[src/rtl/oled_pkg.sv]
// Shared constants for the OLED SPI receiver: opcodes, panel geometry, decoder/addressing encodings.
// Optional build macro OLED_RX_PAGE_MODE_EN is consumed by oled_spi_rx.sv.
package oled_pkg;

   localparam int OLED_COLS     = 128;
   localparam int OLED_PAGES    = 8;
   localparam int OLED_FB_DEPTH = 1024;

   localparam logic [7:0] OP_DISP_OFF    = 8'hAE;
   localparam logic [7:0] OP_DISP_ON     = 8'hAF;
   localparam logic [7:0] OP_ENTIRE_OFF  = 8'hA4;
   localparam logic [7:0] OP_ENTIRE_ON   = 8'hA5;
   localparam logic [7:0] OP_NORMAL      = 8'hA6;
   localparam logic [7:0] OP_INVERT      = 8'hA7;
   localparam logic [7:0] OP_SEG_NORM    = 8'hA0;
   localparam logic [7:0] OP_SEG_REMAP   = 8'hA1;
   localparam logic [7:0] OP_COM_NORM    = 8'hC0;
   localparam logic [7:0] OP_COM_REMAP   = 8'hC8;
   localparam logic [7:0] OP_CONTRAST    = 8'h81;
   localparam logic [7:0] OP_ADDR_MODE   = 8'h20;
   localparam logic [7:0] OP_COL_ADDR    = 8'h21;
   localparam logic [7:0] OP_PAGE_ADDR   = 8'h22;
   localparam logic [7:0] OP_MUX_RATIO   = 8'hA8;
   localparam logic [7:0] OP_DISP_OFFSET = 8'hD3;
   localparam logic [7:0] OP_CLK_DIV     = 8'hD5;
   localparam logic [7:0] OP_PRECHARGE   = 8'hD9;
   localparam logic [7:0] OP_VCOMH       = 8'hDB;
   localparam logic [7:0] OP_CHARGE_PUMP = 8'h8D;

   typedef enum logic [1:0] {AM_HORZ = 2'b00, AM_VERT = 2'b01, AM_PAGE = 2'b10} addr_mode_e;
   typedef enum logic [1:0] {ST_OP, ST_ARG1, ST_ARG2} dec_state_e;

   function automatic logic takes_arg(input logic [7:0] op);
      return (op == OP_CONTRAST)  || (op == OP_ADDR_MODE)   || (op == OP_COL_ADDR) ||
             (op == OP_PAGE_ADDR) || (op == OP_MUX_RATIO)   || (op == OP_DISP_OFFSET) ||
             (op == OP_CLK_DIV)   || (op == OP_PRECHARGE)   || (op == OP_VCOMH) ||
             (op == OP_CHARGE_PUMP);
   endfunction

endpackage

[src/rtl/oled_spi_rx_byte.sv]
// spi_byte_rx: synchronises the SPI pins, detects sclk rising edges and assembles MSB-first bytes.
// Also yields the combined soft reset (rst_n or synchronised panel reset).
module spi_byte_rx
   import oled_pkg::*;
#(
   parameter int SYNC_STAGES = 2
) (
   input  logic       clk,
   input  logic       rst_n,
   input  logic       sclk_i,
   input  logic       sdin_i,
   input  logic       cs_i,
   input  logic       dc_i,
   input  logic       reset_n_i,
   output logic       srst_o,
   output logic       byte_valid_o,
   output logic [7:0] byte_o,
   output logic       dc_o,
   output logic       byte_err_o
);

   logic [4:0] raw, syn;
   assign raw = {reset_n_i, dc_i, cs_i, sdin_i, sclk_i};

   generate
      if (SYNC_STAGES == 0) begin : g_nosync
         assign syn = raw;
      end else begin : g_sync
         logic [SYNC_STAGES-1:0][4:0] sync_q;
         always_ff @(posedge clk) begin
            if (!rst_n) begin
               sync_q <= '1;
            end else begin
               sync_q[0] <= raw;
               for (int i = 1; i < SYNC_STAGES; i++) sync_q[i] <= sync_q[i-1];
            end
         end
         assign syn = sync_q[SYNC_STAGES-1];
      end
   endgenerate

   logic       sclk_prev_q, cs_prev_q;
   logic [2:0] cnt_q, cnt_d;
   logic [6:0] shift_q, shift_d;
   logic [7:0] byte_q, byte_d;
   logic       dc_q, dc_d, valid_q, valid_d, err_q, err_d;
   logic       sclk_rise, cs_rise, take;

   assign srst_o = ~rst_n | ~syn[4];

   // An edge coincident with cs rising still counts, so a byte finishing as cs lifts is not an error.
   always_comb begin
      sclk_rise = syn[0] & ~sclk_prev_q;
      cs_rise   = syn[2] & ~cs_prev_q;
      take      = sclk_rise & (~syn[2] | cs_rise);
      cnt_d     = cnt_q;
      shift_d   = shift_q;
      byte_d    = byte_q;
      dc_d      = dc_q;
      valid_d   = 1'b0;
      err_d     = 1'b0;
      if (take) begin
         shift_d = {shift_q[5:0], syn[1]};
         if (cnt_q == 3'd7) begin
            byte_d  = {shift_q, syn[1]};
            dc_d    = syn[3];
            valid_d = 1'b1;
            cnt_d   = 3'd0;
         end else if (cs_rise) begin
            err_d = 1'b1;
            cnt_d = 3'd0;
         end else begin
            cnt_d = cnt_q + 3'd1;
         end
      end else if (cs_rise && cnt_q != 3'd0) begin
         err_d = 1'b1;
         cnt_d = 3'd0;
      end
   end

   always_ff @(posedge clk) begin
      sclk_prev_q <= syn[0];
      cs_prev_q   <= syn[2];
      if (srst_o) begin
         cnt_q   <= '0;
         shift_q <= '0;
         byte_q  <= '0;
         dc_q    <= 1'b0;
         valid_q <= 1'b0;
         err_q   <= 1'b0;
      end else begin
         cnt_q   <= cnt_d;
         shift_q <= shift_d;
         byte_q  <= byte_d;
         dc_q    <= dc_d;
         valid_q <= valid_d;
         err_q   <= err_d;
      end
   end

   assign byte_valid_o = valid_q;
   assign byte_o       = byte_q;
   assign dc_o         = dc_q;
   assign byte_err_o   = err_q;

endmodule

[src/rtl/oled_spi_rx.sv]
// OLED panel SPI sink: decodes commands into panel state and writes data bytes to a framebuffer.
// Build macro OLED_RX_PAGE_MODE_EN adds vertical/page addressing and the B0-B7/00-1F opcodes.
module oled_spi_rx
   import oled_pkg::*;
#(
   parameter int         SYNC_STAGES  = 2,
   parameter logic [7:0] CONTRAST_RST = 8'h7F
) (
   input  logic       clk,
   input  logic       rst_n,
   input  logic       spi_sclk,
   input  logic       spi_sdin,
   input  logic       spi_cs,
   input  logic       spi_dc,
   input  logic       spi_reset,
   output logic       fb_we,
   output logic [9:0] fb_addr,
   output logic [7:0] fb_wdata,
   output logic       display_on,
   output logic [7:0] contrast,
   output logic       invert,
   output logic       entire_on,
   output logic       seg_remap,
   output logic       com_remap,
   output logic [5:0] start_line,
   output logic       charge_pump,
   output logic       frame_done,
   output logic       byte_err
);

   logic       srst, rx_valid, rx_dc;
   logic [7:0] b;

   spi_byte_rx #(.SYNC_STAGES(SYNC_STAGES)) u_rx (
      .clk(clk), .rst_n(rst_n), .sclk_i(spi_sclk), .sdin_i(spi_sdin), .cs_i(spi_cs),
      .dc_i(spi_dc), .reset_n_i(spi_reset), .srst_o(srst), .byte_valid_o(rx_valid),
      .byte_o(b), .dc_o(rx_dc), .byte_err_o(byte_err)
   );

   dec_state_e state_q, state_d;
   logic [7:0] pend_q, pend_d, contrast_q, contrast_d, wdata_q, wdata_d;
   logic [6:0] arg1_q, arg1_d, col_q, col_d, col_start_q, col_start_d, col_end_q, col_end_d;
   logic [2:0] page_q, page_d, page_start_q, page_start_d, page_end_q, page_end_d;
   logic [5:0] start_line_q, start_line_d;
   logic [9:0] addr_q, addr_d;
   logic disp_q, disp_d, inv_q, inv_d, ent_q, ent_d, seg_q, seg_d, com_q, com_d;
   logic cp_q, cp_d, we_q, we_d, fd_q, fd_d;
`ifdef OLED_RX_PAGE_MODE_EN
   addr_mode_e mode_q, mode_d;
`endif

   always_comb begin
      state_d = state_q;  pend_d = pend_q;  arg1_d = arg1_q;
      contrast_d = contrast_q;  start_line_d = start_line_q;
      disp_d = disp_q;  inv_d = inv_q;  ent_d = ent_q;  seg_d = seg_q;  com_d = com_q;  cp_d = cp_q;
      col_d = col_q;  col_start_d = col_start_q;  col_end_d = col_end_q;
      page_d = page_q;  page_start_d = page_start_q;  page_end_d = page_end_q;
      addr_d = addr_q;  wdata_d = wdata_q;  we_d = 1'b0;  fd_d = 1'b0;
`ifdef OLED_RX_PAGE_MODE_EN
      mode_d = mode_q;
`endif
      if (rx_valid && rx_dc) begin
         // Data aborts any half-received command and always goes to the framebuffer.
         state_d = ST_OP;
         we_d    = 1'b1;
         addr_d  = {page_q, col_q};
         wdata_d = b;
`ifdef OLED_RX_PAGE_MODE_EN
         if (mode_q == AM_VERT) begin
            if (page_q == page_end_q) begin
               page_d = page_start_q;
               if (col_q == col_end_q) begin
                  col_d = col_start_q;
                  fd_d  = 1'b1;
               end else begin
                  col_d = col_q + 7'd1;
               end
            end else begin
               page_d = page_q + 3'd1;
            end
         end else if (mode_q == AM_PAGE) begin
            col_d = col_q + 7'd1;
         end else
`endif
         begin
            if (col_q == col_end_q) begin
               col_d = col_start_q;
               if (page_q == page_end_q) begin
                  page_d = page_start_q;
                  fd_d   = 1'b1;
               end else begin
                  page_d = page_q + 3'd1;
               end
            end else begin
               col_d = col_q + 7'd1;
            end
         end
      end else if (rx_valid) begin
         case (state_q)
            ST_OP: begin
               if (b == OP_DISP_OFF || b == OP_DISP_ON)           disp_d = b[0];
               else if (b == OP_ENTIRE_OFF || b == OP_ENTIRE_ON)  ent_d  = b[0];
               else if (b == OP_NORMAL || b == OP_INVERT)         inv_d  = b[0];
               else if (b == OP_SEG_NORM || b == OP_SEG_REMAP)    seg_d  = b[0];
               else if (b == OP_COM_NORM)                         com_d  = 1'b0;
               else if (b == OP_COM_REMAP)                        com_d  = 1'b1;
               else if (b[7:6] == 2'b01)                          start_line_d = b[5:0];
               else if (takes_arg(b)) begin
                  pend_d  = b;
                  state_d = ST_ARG1;
               end
`ifdef OLED_RX_PAGE_MODE_EN
               else if (b[7:3] == 5'b10110) page_d = b[2:0];
               else if (b[7:4] == 4'h0)     col_d  = {col_q[6:4], b[3:0]};
               else if (b[7:4] == 4'h1)     col_d  = {b[2:0], col_q[3:0]};
`endif
            end
            ST_ARG1: begin
               state_d = ST_OP;
               case (pend_q)
                  OP_CONTRAST:    contrast_d = b;
                  OP_CHARGE_PUMP: cp_d = b[2];
                  OP_COL_ADDR, OP_PAGE_ADDR: begin
                     arg1_d  = b[6:0];
                     state_d = ST_ARG2;
                  end
`ifdef OLED_RX_PAGE_MODE_EN
                  OP_ADDR_MODE: mode_d = (b[1:0] == 2'b00) ? AM_HORZ :
                                         (b[1:0] == 2'b01) ? AM_VERT : AM_PAGE;
`endif
                  default: ;
               endcase
            end
            ST_ARG2: begin
               state_d = ST_OP;
               if (pend_q == OP_COL_ADDR) begin
                  col_start_d = arg1_q;
                  col_end_d   = b[6:0];
                  col_d       = arg1_q;
               end else begin
                  page_start_d = arg1_q[2:0];
                  page_end_d   = b[2:0];
                  page_d       = arg1_q[2:0];
               end
            end
            default: state_d = ST_OP;
         endcase
      end
   end

   always_ff @(posedge clk) begin
      if (srst) begin
         state_q <= ST_OP;  pend_q <= '0;  arg1_q <= '0;
         contrast_q <= CONTRAST_RST;  start_line_q <= '0;
         disp_q <= 1'b0;  inv_q <= 1'b0;  ent_q <= 1'b0;  seg_q <= 1'b0;  com_q <= 1'b0;  cp_q <= 1'b0;
         col_q <= '0;  col_start_q <= '0;  col_end_q <= 7'd127;
         page_q <= '0;  page_start_q <= '0;  page_end_q <= 3'd7;
         addr_q <= '0;  wdata_q <= '0;  we_q <= 1'b0;  fd_q <= 1'b0;
`ifdef OLED_RX_PAGE_MODE_EN
         mode_q <= AM_HORZ;
`endif
      end else begin
         state_q <= state_d;  pend_q <= pend_d;  arg1_q <= arg1_d;
         contrast_q <= contrast_d;  start_line_q <= start_line_d;
         disp_q <= disp_d;  inv_q <= inv_d;  ent_q <= ent_d;  seg_q <= seg_d;  com_q <= com_d;  cp_q <= cp_d;
         col_q <= col_d;  col_start_q <= col_start_d;  col_end_q <= col_end_d;
         page_q <= page_d;  page_start_q <= page_start_d;  page_end_q <= page_end_d;
         addr_q <= addr_d;  wdata_q <= wdata_d;  we_q <= we_d;  fd_q <= fd_d;
`ifdef OLED_RX_PAGE_MODE_EN
         mode_q <= mode_d;
`endif
      end
   end

   assign fb_we       = we_q;
   assign fb_addr     = addr_q;
   assign fb_wdata    = wdata_q;
   assign frame_done  = fd_q;
   assign display_on  = disp_q;
   assign contrast    = contrast_q;
   assign invert      = inv_q;
   assign entire_on   = ent_q;
   assign seg_remap   = seg_q;
   assign com_remap   = com_q;
   assign start_line  = start_line_q;
   assign charge_pump = cp_q;

endmodule
[config.mk]
export PLATFORM = asap7
export DESIGN_NAME = oled_spi_rx
export DESIGN_NICKNAME = d
export VERILOG_FILES = /design/src/rtl/oled_pkg.sv /design/src/rtl/oled_spi_rx_byte.sv /design/src/rtl/oled_spi_rx.sv
export SDC_FILE = /design/constraint.sdc
export NUM_CORES = 1
export LEC_CHECK = 0
export BUFFER_PORTS_ARGS = -buffer_cell BUFx2_ASAP7_75t_R
export CORE_MARGIN = 1
export CORE_UTILIZATION = 45
export CORNER = BC
export DETAILED_ROUTE_END_ITERATION = 8
export HOLD_SLACK_MARGIN = 5.0
export PLACE_DENSITY_LB_ADDON = 0.12
export SLEW_MARGIN = 10
export SYNTH_ARGS = -nofsm -noshare
export SYNTH_HDL_FRONTEND = slang
export SYNTH_HIERARCHICAL = 1
export SYNTH_MINIMUM_KEEP_SIZE = 0
export SYNTH_SLANG_ARGS = --single-unit
[constraint.sdc]
# times in ps, capacitances in fF
create_clock -name clk -period 540 [get_ports clk]
set_clock_uncertainty 20 [all_clocks]
set_input_delay 108 -clock clk [delete_from_list [all_inputs] [get_ports clk]]
set_output_delay 108 -clock clk [all_outputs]
set_load 2 [all_outputs]
==> reports/qor_table.md, run 1 <==
| Result | Value | Unit |
|---|---|---|
| Netlist cell types | 33 | - |
| Cell Int Power | 0.652 | mW |
| Run status | finished clean | - |
| Relative area change from synthesis to final layout | 12.2 | % |
| Power density of the placed cells | 9050 | nW/um^2 |
| Total overflow reported by the global router | 0 | - |
| Final wirelength | 1470 | microns |
| #FFs+latches synth | 120 | - |
| Beginning of the critical path | rst_n | - |
| Max-slew violation count | 0 | - |
| Placement Cell Area | 84.8 | sq um |
| Largest voltage drop on the vdd net | 3.23 | mV |
| Most used cells in the layout excluding fill and tap cells | 120 x DFFHQNx1_ASAP7_75t_R, 109 x INVx1_ASAP7_75t_R, 102 x NAND2x1_ASAP7_75t_R | - |
| Routability-driven placement congestion ratio | 0.532 | - |
| Number of nets with antenna violations after detailed routing | 0 | - |
| CTS H-tree lvls | 4 | - |
| Post-Syn Area | 81.9 | sq um |
| Design area | 91.8 | sq um |
| Worst-case setup margin in the final layout | 230 | ps |
| Tightest slew margin relative to the limit | 49.8 | % |
| Fraction of power consumed by the clock network | 57.9 | % |
| DRC | 0 | - |
| DR WL/cell | 1.90 | microns |
| Hpwl dp | 988 | microns |
| GRT Resource Usage Total | 7.59 | % |
| Switching portion of total power | 21.5 | % |
| Critical path destination | state_q[1] | - |
| Final critical path time including I/O delays and setup | 310 | ps |
| Pin count of the biggest net entering global routing | 66 | - |
| DIE HEIGHT | 15.5 | microns |
| Worst setup path class | in2reg | - |
| Sinks on the clock net | 120 | - |
| Maxcap violations | 0 | - |
| Clk pin slew, worst setup/hold paths | 12 | ps |
| Initial standard-cell utilization of the core | 46.0 | % |
| Global-route wire length before repair | 2390 | microns |
| Commonest register cell after synthesis | DFFHQNx1_ASAP7_75t_R | - |
| Number of antenna diodes | 0 | - |
| Proportion of synthesized chip area in sequential cells | 42.8 | % |
| Nets | 669 | - |
| Maximum net fanout on the critical path | 65 | - |
| Hold Path Class | reg2reg | - |
| Worst hold slack | 11.0 | ps |
| Post-detailed-route via-to-cell ratio | 6.90 | - |
| Worst-case setup slack after placement | 175 | ps |
| Reg2reg path depth | 7 | - |
| Number of vias after detailed routing | 5332 | - |
| NetSw | 0.178 | mW |
| Core Region | 178 | sq um |
| Total placed cells including tap cells | 741 | - |
| CTS Hold Buffers Added | 0 | - |
| Leading cell type in the layout, fill and taps excluded | DFFHQNx1_ASAP7_75t_R | - |
| Die W | 15.5 | microns |
| Number of buffers added by the clock tree synthesis step | 17 | - |
| Number of top-level design ports | 48 | - |
| Instance count of the mapped netlist | 635 | - |
| WHS Path Cells | 1 | - |
| Total setup violations reported at the end of the flow | 0 | - |
| Fraction of the cycle the final worst path needs | 57.4 | % |
| CTS tree | built | - |
| Syn nets | 642 | - |
| Final Hold Vio Count | 0 | - |
| Root buffer cell | BUFx4_ASAP7_75t_R | - |
| CTS resizes | 0 | - |
| Unrepaired setup endpoints after global routing | false | - |
| Number of standard cells in the final layout excluding fillers | 773 | - |
| Setup Fix Bufs, Post-CTS | 0 | - |
| Sequential group share of total power | 40.7 | % |
| Number of port buffers | 47 | - |
| Endpoint of the worst register-to-register path | pend_q[5] | - |
| Number of core rows | 49 | - |
| Share of async-settable or async-resettable flops after synthesis | 0 | % |
| Leak Pwr | 62.9 | nW |
| Avg Synthesized Cell Area | 0.129 | sq um |
| Register-to-register setup slack | 250 | ps |
| Measured slew at the worst slew-check pin | 161 | ps |
| Element type at the critical path start | input pin | - |
| Layout cell share with drive strength beyond 1 | 33.3 | % |
| Detailed Route Iter0 Violations | 166 | - |
| Maximum number of buffers from clock root to sink | 2 | - |
| Max Clk Rate | 3230 | MHz |
| Clock Latency Late Sink | 62 | ps |
| Total negative slack | 0 | ps |
| Via count of the first global-routing pass | 5045 | - |
| Share of power burned in combinational logic | 1.4 | % |
| Number of warnings printed during yosys synthesis | 33 | - |
| Data arrival at the endpoint of the critical path | 342 | ps |
| First-pass DRT Iterations | 3 | - |
| Reg2Reg Launch Point | u_rx/byte_o[2] | - |
| Critical path required time | 573 | ps |
| Die area | 240 | sq um |
| Critical Path Sink Type | register | - |
-- worst min path at each step --
stage / startpoint / endpoint / slack, ps
after floorplan: u_rx/g_sync.sync_q[0] / u_rx/syn[0] / 10
after global placement: u_rx/g_sync.sync_q[3] / u_rx/syn[3] / 11
after detailed placement: u_rx/g_sync.sync_q[0] / u_rx/syn[0] / 11
after CTS: u_rx/g_sync.sync_q[0] / u_rx/syn[0] / 11
after global routing: u_rx/g_sync.sync_q[2] / u_rx/syn[2] / 12
final: u_rx/g_sync.sync_q[0] / u_rx/syn[0] / 11
-- cell type report --
type,count,area [sq um]
Fill cell,927,86.1
Clock inverter,9,1.43
Inverter,112,4.97
Sequential cell,120,35.0
Clock buffer,23,5.58
Multi-Input combinational cell,362,38.4
Timing Repair Buffer,49,3.60
Tap cell,98,2.86
-- worst max-delay path, cell delays in order --
cell and delay [ps]:
BUFx2_ASAP7_75t_R 25, AND2x2_ASAP7_75t_R 36, INVx1_ASAP7_75t_R 11, BUFx3_ASAP7_75t_R 32, INVx1_ASAP7_75t_R 10, BUFx3_ASAP7_75t_R 40, OA211x2_ASAP7_75t_R 47, OA21x2_ASAP7_75t_R 14
-- registers in the layout (all words and copies together) (netlist names), 7 cells and up --
signal	count
col_q	7
pend_q	8
col_end_q	7
u_rx/byte_o	8
fb_wdata	8
col_start_q	7
contrast	8
u_rx/shift_q	7
arg1_q	7
fb_addr	10
-- layer usage --
metal	routed length [microns]	GRT usage (%)
M2	637	17.4
M3	726	15.3
M4	77	2.27
M5	30	1.92
M6	0	0
M7	0	0
-- cell usage after synthesis, types with 7 or more instances --
cell type | number | area [sq um]
OR4x1_ASAP7_75t_R | 14 | 1.43
AO211x2_ASAP7_75t_R | 7 | 1.63
AO21x1_ASAP7_75t_R | 26 | 2.27
OR2x2_ASAP7_75t_R | 17 | 1.49
NOR2x1_ASAP7_75t_R | 9 | 0.787
OR3x1_ASAP7_75t_R | 20 | 1.75
AND3x1_ASAP7_75t_R | 9 | 0.787
AND2x2_ASAP7_75t_R | 8 | 0.700
OA21x2_ASAP7_75t_R | 8 | 0.816
INVx1_ASAP7_75t_R | 109 | 4.77
BUFx2_ASAP7_75t_R | 29 | 2.11
OA211x2_ASAP7_75t_R | 85 | 9.91
DFFHQNx1_ASAP7_75t_R | 120 | 35.0
NAND2x1_ASAP7_75t_R | 102 | 8.92
XOR2x2_ASAP7_75t_R | 8 | 1.28
AND4x1_ASAP7_75t_R | 9 | 0.919
-- power groups by stage --
stage | Combinational [mW] | Clock [mW] | Sequential, mW
4_1_cts | 0.0116 | 0.485 | 0.338
2_1_floorplan | 0.0107 | 0 | 0.349
3_3_place_gp | 0.0115 | 0 | 0.349
3_5_place_dp | 0.0116 | 0 | 0.349
6_report | 0.0115 | 0.481 | 0.338
5_1_grt | 0.0123 | 0.496 | 0.338
-- cells by family after synthesis --
| kind of cell | after synthesis | synth area share, % |
|---|---|---|
| AO/OA/AOI/OAI | 149 | 21.8 |
| XOR/XNOR | 15 | 2.96 |
| buffers and inverters | 153 | 10.4 |
| flip-flops | 120 | 42.8 |
| AND/OR/NAND/NOR | 198 | 22.1 |
-- per-stage QoR --
step	power, mW	utilization [%]
6_report	0.831	51.6
5_1_grt	0.846	51.6
4_1_cts	0.835	51.6
3_5_place_dp	0.360	47.7
3_3_place_gp	0.360	47.7
2_1_floorplan	0.359	-
Note: power is estimated with default switching activity, not from simulation.
==> inputs of run 2 (changes only) <==
==> constraint.sdc (replaced) <==
# times in ps, capacitances in fF
create_clock -name clk -period 295 [get_ports clk]
set_clock_uncertainty 20 [all_clocks]
set_input_delay 59 -clock clk [delete_from_list [all_inputs] [get_ports clk]]
set_output_delay 59 -clock clk [all_outputs]
set_load 2 [all_outputs]
==> run 2 against run 1 <==
Die area did not move. Sequential share of layout area fell by 0.58 points. Flip-flop and latch count did not move. First-iteration DRC count fell by 9.6%. Clock-buffer cell count rose by 1. Critical path type is now reg2reg. Highest routed layer unchanged.
==> reports/qor_table.md, run 2 (synthesis gave the netlist of run 1 again) <==
| Result | Value | Unit | Change |
|---|---|---|---|
| Number of antenna diodes | 0 | - | unchanged |
| Register-to-register setup slack | 32 | ps | -217 ps |
| GRT Resource Usage Total | 7.96 | % | +0.37 points |
| Data arrival at the endpoint of the critical path | 294 | ps | -48 ps |
| DR WL/cell | 1.90 | microns | +0.10% |
| Final cell utilization of the core | 52.4 | % | +0.80 points |
| Total overflow reported by the global router | 0 | - | unchanged |
| Worst-case setup slack after placement | 33.2 | ps | -142 ps |
| Sinks on the clock net | 120 | - | unchanged |
| Critical Path Sink Type | register | - |  |
| Detailed Route Iter0 Violations | 150 | - | -9.6% |
| Hold Path Class | reg2reg | - |  |
| Post-detailed-route via-to-cell ratio | 6.77 | - | -1.9% |
| Total placed cells including tap cells | 762 | - | +2.8% |
| Destination of the worst hold path | u_rx/syn[4] | - |  |
| Element type at the critical path start | register | - |  |
| Total design power | 1.37 | mW | +65% |
| CTS tree | built | - |  |
| Leak Pwr | 64.8 | nW | +3.0% |
| Number of vias after detailed routing | 5482 | - | +2.8% |
| Measured slew at the worst slew-check pin | 97.1 | ps | -63.4 ps |
| CTS H-tree lvls | 4 | - | unchanged |
| Maximum net fanout on the critical path | 9 | - | -86% |
| Sequential cell area in the final layout | 35.0 | sq um | unchanged |
| Root buffer cell | BUFx4_ASAP7_75t_R | - |  |
| Tightest slew margin relative to the limit | 69.7 | % | +20 points |
| Clock Latency Late Sink | 63 | ps | about the same |
| Largest voltage drop on the vdd net | 3.94 | mV | +22% |
| Final wirelength | 1540 | microns | +4.9% |
| Final Hold Vio Count | 0 | - | unchanged |
| First-pass DRT Iterations | 3 | - | unchanged |
| CTS resizes | 0 | - | unchanged |
| Via count of the first global-routing pass | 5113 | - | +1.3% |
| Placement Cell Area | 86.8 | sq um | +2.3% |
| WHS Path Cells | 1 | - | unchanged |
| Number of standard cells in the final layout excluding fillers | 810 | - | +4.8% |
| Max-slew violation count | 0 | - | unchanged |
| Unrepaired setup endpoints after global routing | false | - |  |
| Total negative slack | 0 | ps | unchanged |
| Setup Fix Bufs, Post-CTS | 0 | - | unchanged |
| Reg2Reg Launch Point | u_rx/byte_o[6] | - |  |
| Number of flip-flops under the largest register name | 10 | - | unchanged |
| Final critical path time including I/O delays and setup | 263 | ps |  |
| Endpoint of the worst register-to-register path | pend_q[3] | - |  |
| Number of core rows | 49 | - | unchanged |
| Die area | 240 | sq um | unchanged |
| Nets | 706 | - | +5.5% |
| Worst hold slack | 10.8 | ps | -0.191 ps |
| Number of top-level design ports | 48 | - | unchanged |
| Pin count of the biggest net entering global routing | 28 | - | -58% |
| Run status | finished clean | - |  |
| Maxcap violations | 0 | - | unchanged |
| Number of buffers added by the clock tree synthesis step | 17 | - | unchanged |
| Most used cells in the layout excluding fill and tap cells | 120 x DFFHQNx1_ASAP7_75t_R, 109 x INVx1_ASAP7_75t_R, 102 x NAND2x1_ASAP7_75t_R | - |  |
| Design area | 93.2 | sq um | +1.5% |
| Initial standard-cell utilization of the core | 46.0 | % | unchanged |
| Clk pin slew, worst setup/hold paths | 11 | ps | about the same |
| Worst setup path class | reg2reg | - |  |
| Routability-driven placement congestion ratio | 0.572 | - | +7.5% |
| Core Region | 178 | sq um | unchanged |
| Worst-case setup margin in the final layout | 32.2 | ps | -198 ps |
| Layout cell share with drive strength beyond 1 | 36.8 | % | +3.5 points |
| Total setup violations reported at the end of the flow | 0 | - | unchanged |
| Power density of the placed cells | 14700 | nW/um^2 | +62% |
| Hpwl dp | 1080 | microns | +9.6% |
| Relative area change from synthesis to final layout | 13.9 | % |  |
| Fraction of the cycle the final worst path needs | 89.1 | % |  |
| Number of port buffers | 47 | - | unchanged |
| Reg2reg path depth | 6 | - | -1 |
| Maximum number of buffers from clock root to sink | 2 | - | unchanged |
| Source of the worst hold timing path | u_rx/g_sync.sync_q[4] | - |  |
| Critical path required time | 326 | ps | -246 ps |
| Number of nets with antenna violations after detailed routing | 0 | - | unchanged |
| Leading cell type in the layout, fill and taps excluded | DFFHQNx1_ASAP7_75t_R | - |  |
| Die W | 15.5 | microns | unchanged |
| Global-route wire length before repair | 2490 | microns | +4.4% |
| Multi-input combinational cell area | 38.4 | sq um | unchanged |
| CTS Hold Buffers Added | 16 | - | +16 |
| DIE HEIGHT | 15.5 | microns | unchanged |
| DRC | 0 | - | unchanged |
| Max Clk Rate | 3810 | MHz |  |
| Number of fill cells in the layout | 932 | - | +0.54% |
==> run 2: changes by cell type in the layout (fill, tap and decap cells not counted), sizes merged <==
cell	before	now
INV	119	120
CKINVDC	2	0
BUF	72	110
==> run 2: layout make-up <==
type / count / share of cell area [%]
clock buffer: 24 / 4.94
clock inverter: 8 / 0.751
inverter: 112 / 5.33
multi-input combinational: 362 / 41.2
sequential: 120 / 37.5
tap: 98 / 3.07
timing repair buffer: 86 / 7.21
==> run 2: where the power goes <==
| group | internal, mW | switching, mW | leakage, nW |
|---|---|---|---|
| registers | 0.618 | 0.00212 | 18.7 |
| logic | 0.0111 | 0.0174 | 41.2 |
| clock network | 0.448 | 0.274 | 4.86 |
| total | 1.08 | 0.293 | 64.8 |
==> run 2: routing by layer <==
| layer | track usage (%) | vias to the layer above | wire, microns |
|---|---|---|---|
| M1 | - | 2249 | - |
| M2 | 18.8 | 2970 | 663 |
| M3 | 15.4 | 216 | 749 |
| M4 | 2.21 | 47 | 93 |
| M5 | 2.45 | 0 | 37 |
| M6 | 0 | 0 | 0 |
| M7 | 0 | - | 0 |
==> run 2: worst max-delay path: stages (launching register included) <==
cell and delay (ps):
DFFHQNx1_ASAP7_75t_R 41, INVx1_ASAP7_75t_R 22, OR4x2_ASAP7_75t_R 43, OR4x1_ASAP7_75t_R 28
AO21x1_ASAP7_75t_R 38, AOI21x1_ASAP7_75t_R 30, OA211x2_ASAP7_75t_R 26
==> run 2: worst max-delay path by stage <==
stage / start / to / slack [ps] / depth (start not counted)
final: u_rx/byte_o[6] / pend_q[3] / 32 / 6
after global routing: u_rx/byte_o[6] / pend_q[4] / 26 / 6
after CTS: u_rx/byte_o[6] / pend_q[6] / 36 / 6
after detailed placement: u_rx/byte_o[6] / pend_q[6] / 33 / 6
after global placement: u_rx/byte_o[1] / pend_q[4] / 37 / 7
after floorplan: u_rx/byte_o[5] / pend_q[0] / 46 / 8
==> inputs of run 3 (changes only) <==
--- a/config.mk
+++ b/config.mk
@@ -7,7 +7,7 @@
 export LEC_CHECK = 0
 export BUFFER_PORTS_ARGS = -buffer_cell BUFx2_ASAP7_75t_R
 export CORE_MARGIN = 1
-export CORE_UTILIZATION = 45
+export CORE_UTILIZATION = 50
 export CORNER = BC
 export DETAILED_ROUTE_END_ITERATION = 8
 export HOLD_SLACK_MARGIN = 5.0
==> run 3 against run 2 <==
Flip-flop and latch count unchanged. Fmax increased by 1.3%. Clock-buffer cell count rose by 3. Core utilization up 4.8 points. First-iteration DRC count rose by 35%. Die area fell by 8.7%. Sequential share of layout area up 0.27 points. Combinational power is 9.1% lower. Critical path depth is 1 higher. Design area is 0.70% lower. Wire length decreased by 3.8%.
==> reports/qor_table.md, run 3 (synthesis gave the netlist of run 1 again) <==
| Result | Value | Unit | Change |
|---|---|---|---|
| First-pass DRT Iterations | 4 | - | +1 |
| Wire length on M4 | 104 | microns | +12% |
| Root buffer cell | BUFx4_ASAP7_75t_R | - |  |
| Relative area change from synthesis to final layout | 13.1 | % |  |
| Total negative slack | 0 | ps | unchanged |
| Number of fill cells in the layout | 857 | - | -8.0% |
| Maxcap violations | 0 | - | unchanged |
| Total setup violations reported at the end of the flow | 0 | - | unchanged |
| Number of nets with antenna violations after detailed routing | 0 | - | unchanged |
| Core Region | 162 | sq um | -9.1% |
| Max-slew violation count | 0 | - | unchanged |
| CTS tree | built | - |  |
| Maximum number of buffers from clock root to sink | 2 | - | unchanged |
| Maximum net fanout on the critical path | 9 | - | unchanged |
| Routability-driven placement congestion ratio | 0.553 | - | -3.4% |
| Number of antenna diodes | 0 | - | unchanged |
| Hpwl dp | 1060 | microns | -2.4% |
| Routed length on M2 | 594 | microns | -10% |
| Fraction of power consumed by the clock network | 51.6 | % | -1.1 points |
| CTS H-tree lvls | 4 | - | unchanged |
| Placement Cell Area | 86.3 | sq um | -0.47% |
| Final wirelength | 1480 | microns | -3.8% |
| Unrepaired setup endpoints after global routing | false | - |  |
| DIE HEIGHT | 14.8 | microns | -4.5% |
| Power density of the placed cells | 14400 | nW/um^2 | -1.9% |
| GRT Resource Usage Total | 8.68 | % | +0.72 points |
| Number of buffers added by the clock tree synthesis step | 17 | - | unchanged |
| Number of vias after detailed routing | 5466 | - | -0.29% |
| Critical Path Sink Type | register | - |  |
| Data arrival at the endpoint of the critical path | 297 | ps | +3 ps |
| Number of standard cells in the final layout excluding fillers | 802 | - | -0.99% |
| Routed wl M3 | 747 | microns | -0.27% |
| Total design power | 1.34 | mW | -2.6% |
| Max Clk Rate | 3850 | MHz | +1.3% |
| NetSw | 0.274 | mW | -6.8% |
| Leading cell type in the layout, fill and taps excluded | DFFHQNx1_ASAP7_75t_R | - |  |
| Sequential group share of total power | 46.4 | % | +1.2 points |
| Switching portion of total power | 20.5 | % | -0.92 points |
| Reg2Reg Launch Point | u_rx/byte_o[1] | - |  |
| Hold Path Class | in2reg | - |  |
| Final critical path time including I/O delays and setup | 260 | ps | -3.29 ps |
| Sinks on the clock net | 120 | - | unchanged |
| DR WL/cell | 1.85 | microns | -2.9% |
| Beginning of the critical path | u_rx/byte_o[1] | - |  |
| Reg2reg path depth | 7 | - | +1 |
| Number of top-level design ports | 48 | - | unchanged |
| Total overflow reported by the global router | 0 | - | unchanged |
| WHS Path Cells | 3 | - | +2 |
| Design area | 92.6 | sq um | -0.70% |
| Critical path required time | 332 | ps | +6 ps |
| Number of port buffers | 47 | - | unchanged |
| Via count of the first global-routing pass | 5127 | - | +0.27% |
| Multi-input combinational cell area | 38.4 | sq um | unchanged |
| Clock Latency Late Sink | 62 | ps | about the same |
| Nets | 702 | - | -0.57% |
| Run status | finished clean | - |  |
| Final Hold Vio Count | 0 | - | unchanged |
| Worst setup path class | reg2reg | - |  |
| Largest voltage drop on the vdd net | 3.74 | mV | -5.0% |
| Number of core rows | 47 | - | -4.1% |
| Final cell utilization of the core | 57.2 | % | +4.8 points |
| Pin count of the biggest net entering global routing | 66 | - | +140% |
| Post-detailed-route via-to-cell ratio | 6.82 | - | +0.70% |
| Fraction of the cycle the final worst path needs | 88.0 | % | -1.1 points |
| Die W | 14.8 | microns | -4.5% |
| Sequential cell area in the final layout | 35.0 | sq um | unchanged |
| Total placed cells including tap cells | 754 | - | -1.0% |
| Leak Pwr | 64.4 | nW | -0.69% |
| Element type at the critical path start | register | - |  |
| Tightest slew margin relative to the limit | 61.1 | % | -8.6 points |
| Layout cell share with drive strength beyond 1 | 36.4 | % | -0.36 points |
| Global-route wire length before repair | 2400 | microns | -3.9% |
| Detailed Route Iter0 Violations | 202 | - | +35% |
| DRC | 0 | - | unchanged |
| Die area | 219 | sq um | -8.7% |
| Number of flip-flops under the largest register name | 10 | - | unchanged |
| Most used cells in the layout excluding fill and tap cells | 120 x DFFHQNx1_ASAP7_75t_R, 109 x INVx1_ASAP7_75t_R, 102 x NAND2x1_ASAP7_75t_R | - |  |
| Initial standard-cell utilization of the core | 50.6 | % | +4.6 points |
| Source of the worst hold timing path | rst_n | - |  |
| Cell Int Power | 1.06 | mW | -1.4% |
| Clk pin slew, worst setup/hold paths | 11 | ps | about the same |
| Share of power burned in combinational logic | 1.9 | % | -0.2 points |
| Measured slew at the worst slew-check pin | 125 | ps | +27.5 ps |
==> run 3: per-layer routing <==
layer  part of all wire, %  GRT usage, %  vias up
M7                       0             0        -
M6                       0             0        0
M3                      50          17.5      225
M1                       -             -     2240
M5                     2.6          2.65        0
M2                      40          19.0     2960
M4                     7.0          3.12       41
==> run 3: power by group through the flow <==
stage | clock (mW) | sequential, mW | combinational, mW
after floorplan | 0 | 0.638 | 0.0195
after global placement | 0 | 0.639 | 0.0214
after detailed placement | 0 | 0.639 | 0.0217
after CTS | 0.694 | 0.620 | 0.0262
after global routing | 0.716 | 0.620 | 0.0276
final | 0.689 | 0.620 | 0.0260
==> run 3: path summary, 6_finish.rpt <==
check / to / slack (ps)
worst max-delay path: pend_q[5] / 35
worst max register to register: pend_q[5] / 35
worst min register to register: u_rx/syn[0] / 11
worst min-delay path: u_rx/syn[0] / 8
==> run 3: repair_timing <==
item                                   4_1_cts  5_1_grt
setup buffers                                0        0
endpoints found under the hold margin       10        0
hold buffers                                16        0
resized for setup                            0        0
==> run 3: through the flow <==
stage               setup WS, ps  hold slack, ps
global placement            37.1            10.9
floorplan                   46.2            10.4
finish                      35.5            8.02
global route                29.3            6.93
CTS                         37.6            6.53
detailed placement          34.3            10.6
==> run 3: worst max-delay path, stage by stage (launching register included) <==
cell and delay [ps]:
DFFHQNx1_ASAP7_75t_R 41, INVx1_ASAP7_75t_R 26, OR4x1_ASAP7_75t_R 31, OR4x1_ASAP7_75t_R 35
OAI21x1_ASAP7_75t_R 8, OR4x1_ASAP7_75t_R 33, AOI21x1_ASAP7_75t_R 26, OA211x2_ASAP7_75t_R 31
==> run 3: layout make-up <==
class                   count  share of cell area, %
clock buffers              27                   5.04
multi-input cells         362                   41.5
clock inverters             5                  0.425
well taps                  94                   2.96
inverters                 112                   5.37
repair buffers             82                   6.95
flip-flops and latches    120                   37.8
